`config.mk`:
```
export PLATFORM = ihp-sg13g2
export DESIGN_NAME = unorm_rr_sched_flat
export DESIGN_NICKNAME = d
export VERILOG_FILES = /design/src/rtl/unorm_pkg.sv /design/src/rtl/unorm_rr_sched_if.sv /design/src/rtl/unorm_shift.sv /design/src/rtl/unorm_rr_sched.sv /design/src/flat_wrapper.sv
export SDC_FILE = /design/constraint.sdc
export NUM_CORES = 1
export LEC_CHECK = 0
export ABC_AREA = 1
export BUFFER_PORTS_ARGS = -buffer_cell sg13g2_buf_2
export CAP_MARGIN = 20
export CORE_ASPECT_RATIO = 1.4
export CORE_MARGIN = 20
export CORE_UTILIZATION = 40
export DETAILED_ROUTE_END_ITERATION = 8
export PLACE_DENSITY_LB_ADDON = 0.1
export SYNTH_ARGS = -nofsm -noshare
export SYNTH_HDL_FRONTEND = slang
export SYNTH_SLANG_ARGS = --single-unit
```
`constraint.sdc`:
```
create_clock -name clk -period 3.9 [get_ports clk]
set_clock_uncertainty 0.05 [all_clocks]
set_input_delay 0.78 -clock clk [delete_from_list [all_inputs] [get_ports clk]]
set_output_delay 0.78 -clock clk [all_outputs]
set_load 0.02 [all_outputs]
```
`src/rtl/unorm_pkg.sv`:
```
// Shared types and helpers for the round-robin normalizer scheduler.
//   scale_cfg_t : per-requester (input, output) binary-point pair
//   rr_pick     : rotate-priority first-one search
package unorm_pkg;

   localparam int unsigned SCALE_WIDTH = 6;
   localparam int unsigned DEF_N_REQ   = 4;
   localparam int unsigned DEF_A_WIDTH = 32;
   localparam int unsigned DEF_F_WIDTH = 32;
   localparam int unsigned ID_WIDTH    = $clog2(DEF_N_REQ);

   // Upper bound on requesters the picker can scan.
   localparam int unsigned MAX_REQ     = 32;
   localparam int unsigned MAX_REQ_W   = 5;

   typedef struct packed {
      logic [SCALE_WIDTH-1:0] a_scale;
      logic [SCALE_WIDTH-1:0] f_scale;
   } scale_cfg_t;

   // First set bit of valid at or after ptr, wrapping modulo n; returns ptr when none set.
   function automatic int unsigned rr_pick(input logic [MAX_REQ-1:0] valid,
                                           input int unsigned ptr,
                                           input int unsigned n);
      int unsigned idx;
      int unsigned result;
      logic        found;
      result = ptr;
      found  = 1'b0;
      for (int unsigned k = 0; k < MAX_REQ; k++) begin
         if (k < n && !found) begin
            idx = (ptr + k) % n;
            if (valid[idx[MAX_REQ_W-1:0]]) begin
               result = idx;
               found  = 1'b1;
            end
         end
      end
      return result;
   endfunction

endpackage

```
`src/rtl/unorm_rr_sched_if.sv`:
```
// Bundle between requesters / downstream and the scheduler.
//   cfg_*    : per-requester scale programming
//   req_*    : N_REQ valid/ready request lanes, operands packed by index
//   out_*    : registered result with requester id and overflow flag
interface unorm_rr_sched_if #(
   parameter int unsigned N_REQ   = unorm_pkg::DEF_N_REQ,
   parameter int unsigned A_WIDTH = unorm_pkg::DEF_A_WIDTH,
   parameter int unsigned F_WIDTH = unorm_pkg::DEF_F_WIDTH
);
   import unorm_pkg::*;

   localparam int unsigned ID_W = $clog2(N_REQ);

   logic                     cfg_we;
   logic [ID_W-1:0]          cfg_idx;
   logic [SCALE_WIDTH-1:0]   cfg_a_scale;
   logic [SCALE_WIDTH-1:0]   cfg_f_scale;
   logic [N_REQ-1:0]         req_valid;
   logic [N_REQ-1:0]         req_ready;
   logic [N_REQ*A_WIDTH-1:0] req_data;
   logic                     out_valid;
   logic                     out_ready;
   logic [F_WIDTH-1:0]       out_data;
   logic [ID_W-1:0]          out_id;
   logic                     out_ovf;

   modport master (
      output cfg_we, cfg_idx, cfg_a_scale, cfg_f_scale, req_valid, req_data, out_ready,
      input  req_ready, out_valid, out_data, out_id, out_ovf
   );

   modport slave (
      input  cfg_we, cfg_idx, cfg_a_scale, cfg_f_scale, req_valid, req_data, out_ready,
      output req_ready, out_valid, out_data, out_id, out_ovf
   );

endinterface

```
`src/rtl/unorm_shift.sv`:
```
// Combinational runtime binary-point mover: f = a * 2^(f_scale - a_scale),
// truncated toward zero on right shifts, wrapped to F_WIDTH with ovf flagging lost high bits.
//   a, a_scale, f_scale : operand and its / the wanted fractional bit counts
//   f, ovf              : rescaled result and overflow indicator
module unorm_shift #(
   parameter int unsigned A_WIDTH     = 32,
   parameter int unsigned F_WIDTH     = 32,
   parameter int unsigned SCALE_WIDTH = 6
) (
   input  logic [A_WIDTH-1:0]     a,
   input  logic [SCALE_WIDTH-1:0] a_scale,
   input  logic [SCALE_WIDTH-1:0] f_scale,
   output logic [F_WIDTH-1:0]     f,
   output logic                   ovf
);

   localparam int unsigned DW = SCALE_WIDTH + 1;
   // Wide enough that a maximal left shift loses nothing before the overflow test.
   localparam int unsigned TW = A_WIDTH + (2 ** SCALE_WIDTH);

   logic [DW-1:0] d;
   logic [DW-1:0] sh;
   logic [TW-1:0] ext;
   logic [TW-1:0] t;

   // Signed difference in two's complement; its sign picks the shift direction.
   always_comb begin
      d   = {1'b0, f_scale} - {1'b0, a_scale};
      sh  = d[DW-1] ? (~d + DW'(1)) : d;
      ext = {{(TW-A_WIDTH){1'b0}}, a};
      t   = d[DW-1] ? (ext >> sh) : (ext << sh);
      f   = t[F_WIDTH-1:0];
      ovf = |t[TW-1:F_WIDTH];
   end

endmodule

```
`src/rtl/unorm_rr_sched.sv`:
```
// Round-robin scheduler sharing one runtime normalizer among N_REQ requesters.
//   clk, reset_l : clock, async active-low reset
//   bus          : config, request lanes and registered result (slave side)
module unorm_rr_sched
   import unorm_pkg::*;
#(
   parameter int unsigned N_REQ   = DEF_N_REQ,
   parameter int unsigned A_WIDTH = DEF_A_WIDTH,
   parameter int unsigned F_WIDTH = DEF_F_WIDTH
) (
   input logic               clk,
   input logic               reset_l,
   unorm_rr_sched_if.slave   bus
);

   localparam int unsigned ID_W = $clog2(N_REQ);

   scale_cfg_t         cfg_q [N_REQ];
   logic [ID_W-1:0]    ptr_q;
   logic               out_valid_q;
   logic [F_WIDTH-1:0] out_data_q;
   logic [ID_W-1:0]    out_id_q;
   logic               out_ovf_q;

   logic [ID_W-1:0]    grant_c;
   logic [ID_W-1:0]    ptr_next_c;
   logic               any_c;
   logic               free_c;
   logic               accept_c;
   logic [A_WIDTH-1:0] a_sel_c;
   scale_cfg_t         cfg_sel_c;
   logic [F_WIDTH-1:0] f_c;
   logic               ovf_c;

   // Arbitration and per-lane ready; independent of operand data.
   always_comb begin
      any_c         = |bus.req_valid;
      free_c        = !out_valid_q || bus.out_ready;
      accept_c      = any_c && free_c;
      grant_c       = ID_W'(rr_pick(MAX_REQ'(bus.req_valid), 32'(ptr_q), N_REQ));
      ptr_next_c    = (32'(grant_c) == N_REQ - 1) ? '0 : grant_c + ID_W'(1);
      bus.req_ready = '0;
      if (accept_c) bus.req_ready[grant_c] = 1'b1;
   end

   // Winner's operand and scales; scales come from registers so a same-cycle write is not seen.
   always_comb begin
      a_sel_c   = '0;
      cfg_sel_c = '0;
      for (int unsigned i = 0; i < N_REQ; i++) begin
         if (grant_c == ID_W'(i)) begin
            a_sel_c   = bus.req_data[i*A_WIDTH +: A_WIDTH];
            cfg_sel_c = cfg_q[i];
         end
      end
   end

   unorm_shift #(
      .A_WIDTH     (A_WIDTH),
      .F_WIDTH     (F_WIDTH),
      .SCALE_WIDTH (SCALE_WIDTH)
   ) u_shift (
      .a       (a_sel_c),
      .a_scale (cfg_sel_c.a_scale),
      .f_scale (cfg_sel_c.f_scale),
      .f       (f_c),
      .ovf     (ovf_c)
   );

   // Per-requester scale registers.
   always_ff @(posedge clk or negedge reset_l) begin
      if (!reset_l) begin
         for (int unsigned i = 0; i < N_REQ; i++) cfg_q[i] <= '0;
      end else if (bus.cfg_we) begin
         for (int unsigned i = 0; i < N_REQ; i++) begin
            if (bus.cfg_idx == ID_W'(i)) cfg_q[i] <= '{a_scale: bus.cfg_a_scale,
                                                       f_scale: bus.cfg_f_scale};
         end
      end
   end

   // Output stage and rr pointer; payload holds its value after a drain.
   always_ff @(posedge clk or negedge reset_l) begin
      if (!reset_l) begin
         ptr_q       <= '0;
         out_valid_q <= 1'b0;
         out_data_q  <= '0;
         out_id_q    <= '0;
         out_ovf_q   <= 1'b0;
      end else if (accept_c) begin
         ptr_q       <= ptr_next_c;
         out_valid_q <= 1'b1;
         out_data_q  <= f_c;
         out_id_q    <= grant_c;
         out_ovf_q   <= ovf_c;
      end else if (bus.out_ready) begin
         out_valid_q <= 1'b0;
      end
   end

   assign bus.out_valid = out_valid_q;
   assign bus.out_data  = out_data_q;
   assign bus.out_id    = out_id_q;
   assign bus.out_ovf   = out_ovf_q;

endmodule
```
`src/flat_wrapper.sv`:
```
// flat-port wrapper written by rule: the top's interface ports become plain ports
module unorm_rr_sched_flat import unorm_pkg::*;
#(
   parameter int unsigned N_REQ   = DEF_N_REQ,
   parameter int unsigned A_WIDTH = DEF_A_WIDTH,
   parameter int unsigned F_WIDTH = DEF_F_WIDTH
)
  (clk, reset_l, bus_cfg_we, bus_cfg_idx, bus_cfg_a_scale, bus_cfg_f_scale, bus_req_valid, bus_req_data, bus_out_ready, bus_req_ready, bus_out_valid, bus_out_data, bus_out_id, bus_out_ovf);
  unorm_rr_sched_if #(.N_REQ(N_REQ), .A_WIDTH(A_WIDTH), .F_WIDTH(F_WIDTH)) bus_i ();
  input logic clk;
  input logic reset_l;
  input wire logic [$bits(bus_i.cfg_we)-1:0] bus_cfg_we;
  input wire logic [$bits(bus_i.cfg_idx)-1:0] bus_cfg_idx;
  input wire logic [$bits(bus_i.cfg_a_scale)-1:0] bus_cfg_a_scale;
  input wire logic [$bits(bus_i.cfg_f_scale)-1:0] bus_cfg_f_scale;
  input wire logic [$bits(bus_i.req_valid)-1:0] bus_req_valid;
  input wire logic [$bits(bus_i.req_data)-1:0] bus_req_data;
  input wire logic [$bits(bus_i.out_ready)-1:0] bus_out_ready;
  output wire logic [$bits(bus_i.req_ready)-1:0] bus_req_ready;
  output wire logic [$bits(bus_i.out_valid)-1:0] bus_out_valid;
  output wire logic [$bits(bus_i.out_data)-1:0] bus_out_data;
  output wire logic [$bits(bus_i.out_id)-1:0] bus_out_id;
  output wire logic [$bits(bus_i.out_ovf)-1:0] bus_out_ovf;
  assign bus_i.cfg_we = bus_cfg_we;
  assign bus_i.cfg_idx = bus_cfg_idx;
  assign bus_i.cfg_a_scale = bus_cfg_a_scale;
  assign bus_i.cfg_f_scale = bus_cfg_f_scale;
  assign bus_i.req_valid = bus_req_valid;
  assign bus_i.req_data = bus_req_data;
  assign bus_i.out_ready = bus_out_ready;
  assign bus_req_ready = bus_i.req_ready;
  assign bus_out_valid = bus_i.out_valid;
  assign bus_out_data = bus_i.out_data;
  assign bus_out_id = bus_i.out_id;
  assign bus_out_ovf = bus_i.out_ovf;
  unorm_rr_sched #(.N_REQ(N_REQ), .A_WIDTH(A_WIDTH), .F_WIDTH(F_WIDTH)) u_core (.clk(clk), .reset_l(reset_l), .bus(bus_i));
endmodule
```
==> impl_metrics.ini <==
[drt]
drc = 0
dr.pass1.iters = 7
ant_nets = 0
drtIter0Drc = 736
avgViaCountPerCell = 5.85
avgRoutedWirePerCell_um = 24.8
routed_wl_um = 47800
vias = 11300

[clocking]
cts_tree = built
clkSinkCount = 86
cts-root-buf = buf_8
clk_path_buf_depth = 2
postCtsHoldBufs = 0
cts_buffers = 17
clk_pin_slew_worst_paths_ps = 30
clk_latency_ps = 300
htreeDepth = 4

[sta]
max_slew.worst_pin.slew_ps = 302
setup_viol = 0
slew_violations = 0
tns_ps = 0
hold_viol = 0
drv_fanout = 1
fmaxAchievable_ghz = 0.268
rsz0062_at_grt = true
relSlewSlack_pct = 88.0
whs_ps = 235
period_share_pct = 95.8
period_needed_ps = 3740

[logic_synthesis]
syn_area_per_cell_um2 = 10.9
synth_top_area_cell = dfrbpq_1
synth_area_leaders = dfrbpq_1 27%, nand2_1 20%, nand3_1 9.8%, o21ai_1 9.4%, a22oi_1 6.1%
synthDominantCellAreaShare_pct = 27.2
synth_cell_types = 31
synth_ff_type = dfrbpq_1
synth_fp_nets = 1572
synth-seq-cells = 86
synth.most_common_cell = nand2_1
ys_top_cells_by_count = 435 x nand2_1, 168 x nand3_1, 160 x o21ai_1
synth_area_mm2 = 0.0155
ys_seq_area_share_pct = 27.2
yosys_warnings = 1
syn_inst = 1422

[run_status]
status = finished with violations
violations = fanout limit

[grt]
grt_max_degree = 17
grt_overflow = 0
grt_pass1_wl_um = 71300
grt_pass1_vias = 10800
antenna_found_initial = 0
grt_usage_pct = 11.2

[worst_setup_path]
slowest_delay_ps = 150
slowest_stage = nand3_1
cp-end-kind = register
start_kind = input pin
crit_fanout = 8
path_class = input pin to register
cp_data_arrival_time_ps = 3870
cp_common_cell = nand2_2
crit_required_ps = 4040

[floorplanning]
placementRows = 60
boundaryPins = 190
die_area_mm2 = 0.0563
core-area_mm2 = 0.0377
chipHeight_um = 273
die_w_um = 206
taps = 0
initial_core_util_pct = 41.1

[placement]
dp.cells = 1875
dp_hpwl_um = 41200
portBuffers = 189
place.gp.congestion = 0.608

[final_layout]
final_nets = 2070
drive_gt1_share_pct = 19.2
finalNonFillerCells = 1928
antenna_cells = 0
syn2layout_area_growth_pct = 33.2

[flow_run]
cap_violations = 0

[worst_hold_path]
hp-class = register to register
layout make-up:
type                       count  area, µm²
clock buffer                  17        749
fill                        2344      17000
timing repair buffer         573       5090
multi-input combinational   1108       9780
clock inverter                10       54.4
sequential                    86       4210
inverter                     134        748
flip-flops by register name (all words and copies together) (netlist names):
signal                flops
u_core.cfg_q             48
u_core.bus.out_data      32
u_core.bus.out_id         2
u_core.ptr_q              2
u_core.bus.out_ovf        1
u_core.bus.out_valid      1
cell usage in the layout, fill, tap and decap left out, types with 38 or more instances in the layout:
cell,netlist,layout
buf_1,49,304
o21ai_1,160,160
a22oi_1,87,87
dfrbpq_1,86,86
nand3_1,168,168
inv_1,128,134
buf_2,25,234
nand2_1,435,414
nand2_2,17,38
nor2_1,76,63
metrics by stage:
stage / setup slack, ps / cell area, µm² / utilization (%)
after CTS: 18.1 / 20100 / 53.3
after global routing: -98.1 / 20600 / 54.8
after detailed placement: -288 / 19300 / 51.2
final: 162 / 20600 / 54.8
after floorplan: 408 / 15500 / -
after global placement: -117 / 19300 / 51.1
path summary, 6_finish.rpt:
path / start / end / slack [ps] / cells past startpoint
worst max-delay path: bus_req_valid[0] / u_core.bus.out_ovf$_DFFE_PN0P_ / 160 / 42
worst min-delay path: u_core.bus.out_data[23]$_DFFE_PN0P_ / u_core.bus.out_data[23]$_DFFE_PN0P_ / 230 / 2
worst max register to register: u_core.ptr_q[0]$_DFFE_PN0P_ / u_core.bus.out_ovf$_DFFE_PN0P_ / 230 / 40
worst min register to register: u_core.bus.out_data[23]$_DFFE_PN0P_ / u_core.bus.out_data[23]$_DFFE_PN0P_ / 230 / 2
max in group asynchronous: reset_l / u_core.cfg_q[29]$_DFFE_PN0P_ / 2350 / 4
min in group asynchronous: reset_l / u_core.cfg_q[32]$_DFFE_PN0P_ / 660 / 1
logic make-up after synthesis:
logic type / synth area share (%)
AO/OA/AOI/OAI: 19.7
AND/OR/NAND/NOR: 40.4
flip-flops: 27.2
buffers and inverters: 10.8
XOR/XNOR: 1.41
multiplexers: 0.585
critical path, delay by kind of cell:
| kind | cells | cell delay (ps) |
|---|---|---|
| xor gates and xnor gates | 2 | 220 |
| buffers and inverters | 8 | 640 |
| and+or+nand+nor | 31 | 2090 |
| AOI/OAI and AO/OA | 1 | 120 |
timing repair:
action                                  4_1_cts  5_1_grt
endpoints found under the setup margin        0       29
resized for setup                             0       74
setup buffers                                 0       26
metal layers:
metal	wire, µm	global-route usage [%]	share of wire [%]	vias up
Metal2	24800	29.4	52	5066
Metal1	-	-	-	5785
Metal3	19500	16.5	41	421
Metal4	3450	0.398	7.2	7
Metal5	60	0.0312	0.13	-
Power is left out: the tool's default activity adds up to more than one toggle a clock period on the data nets, which glitch-free logic cannot reach.
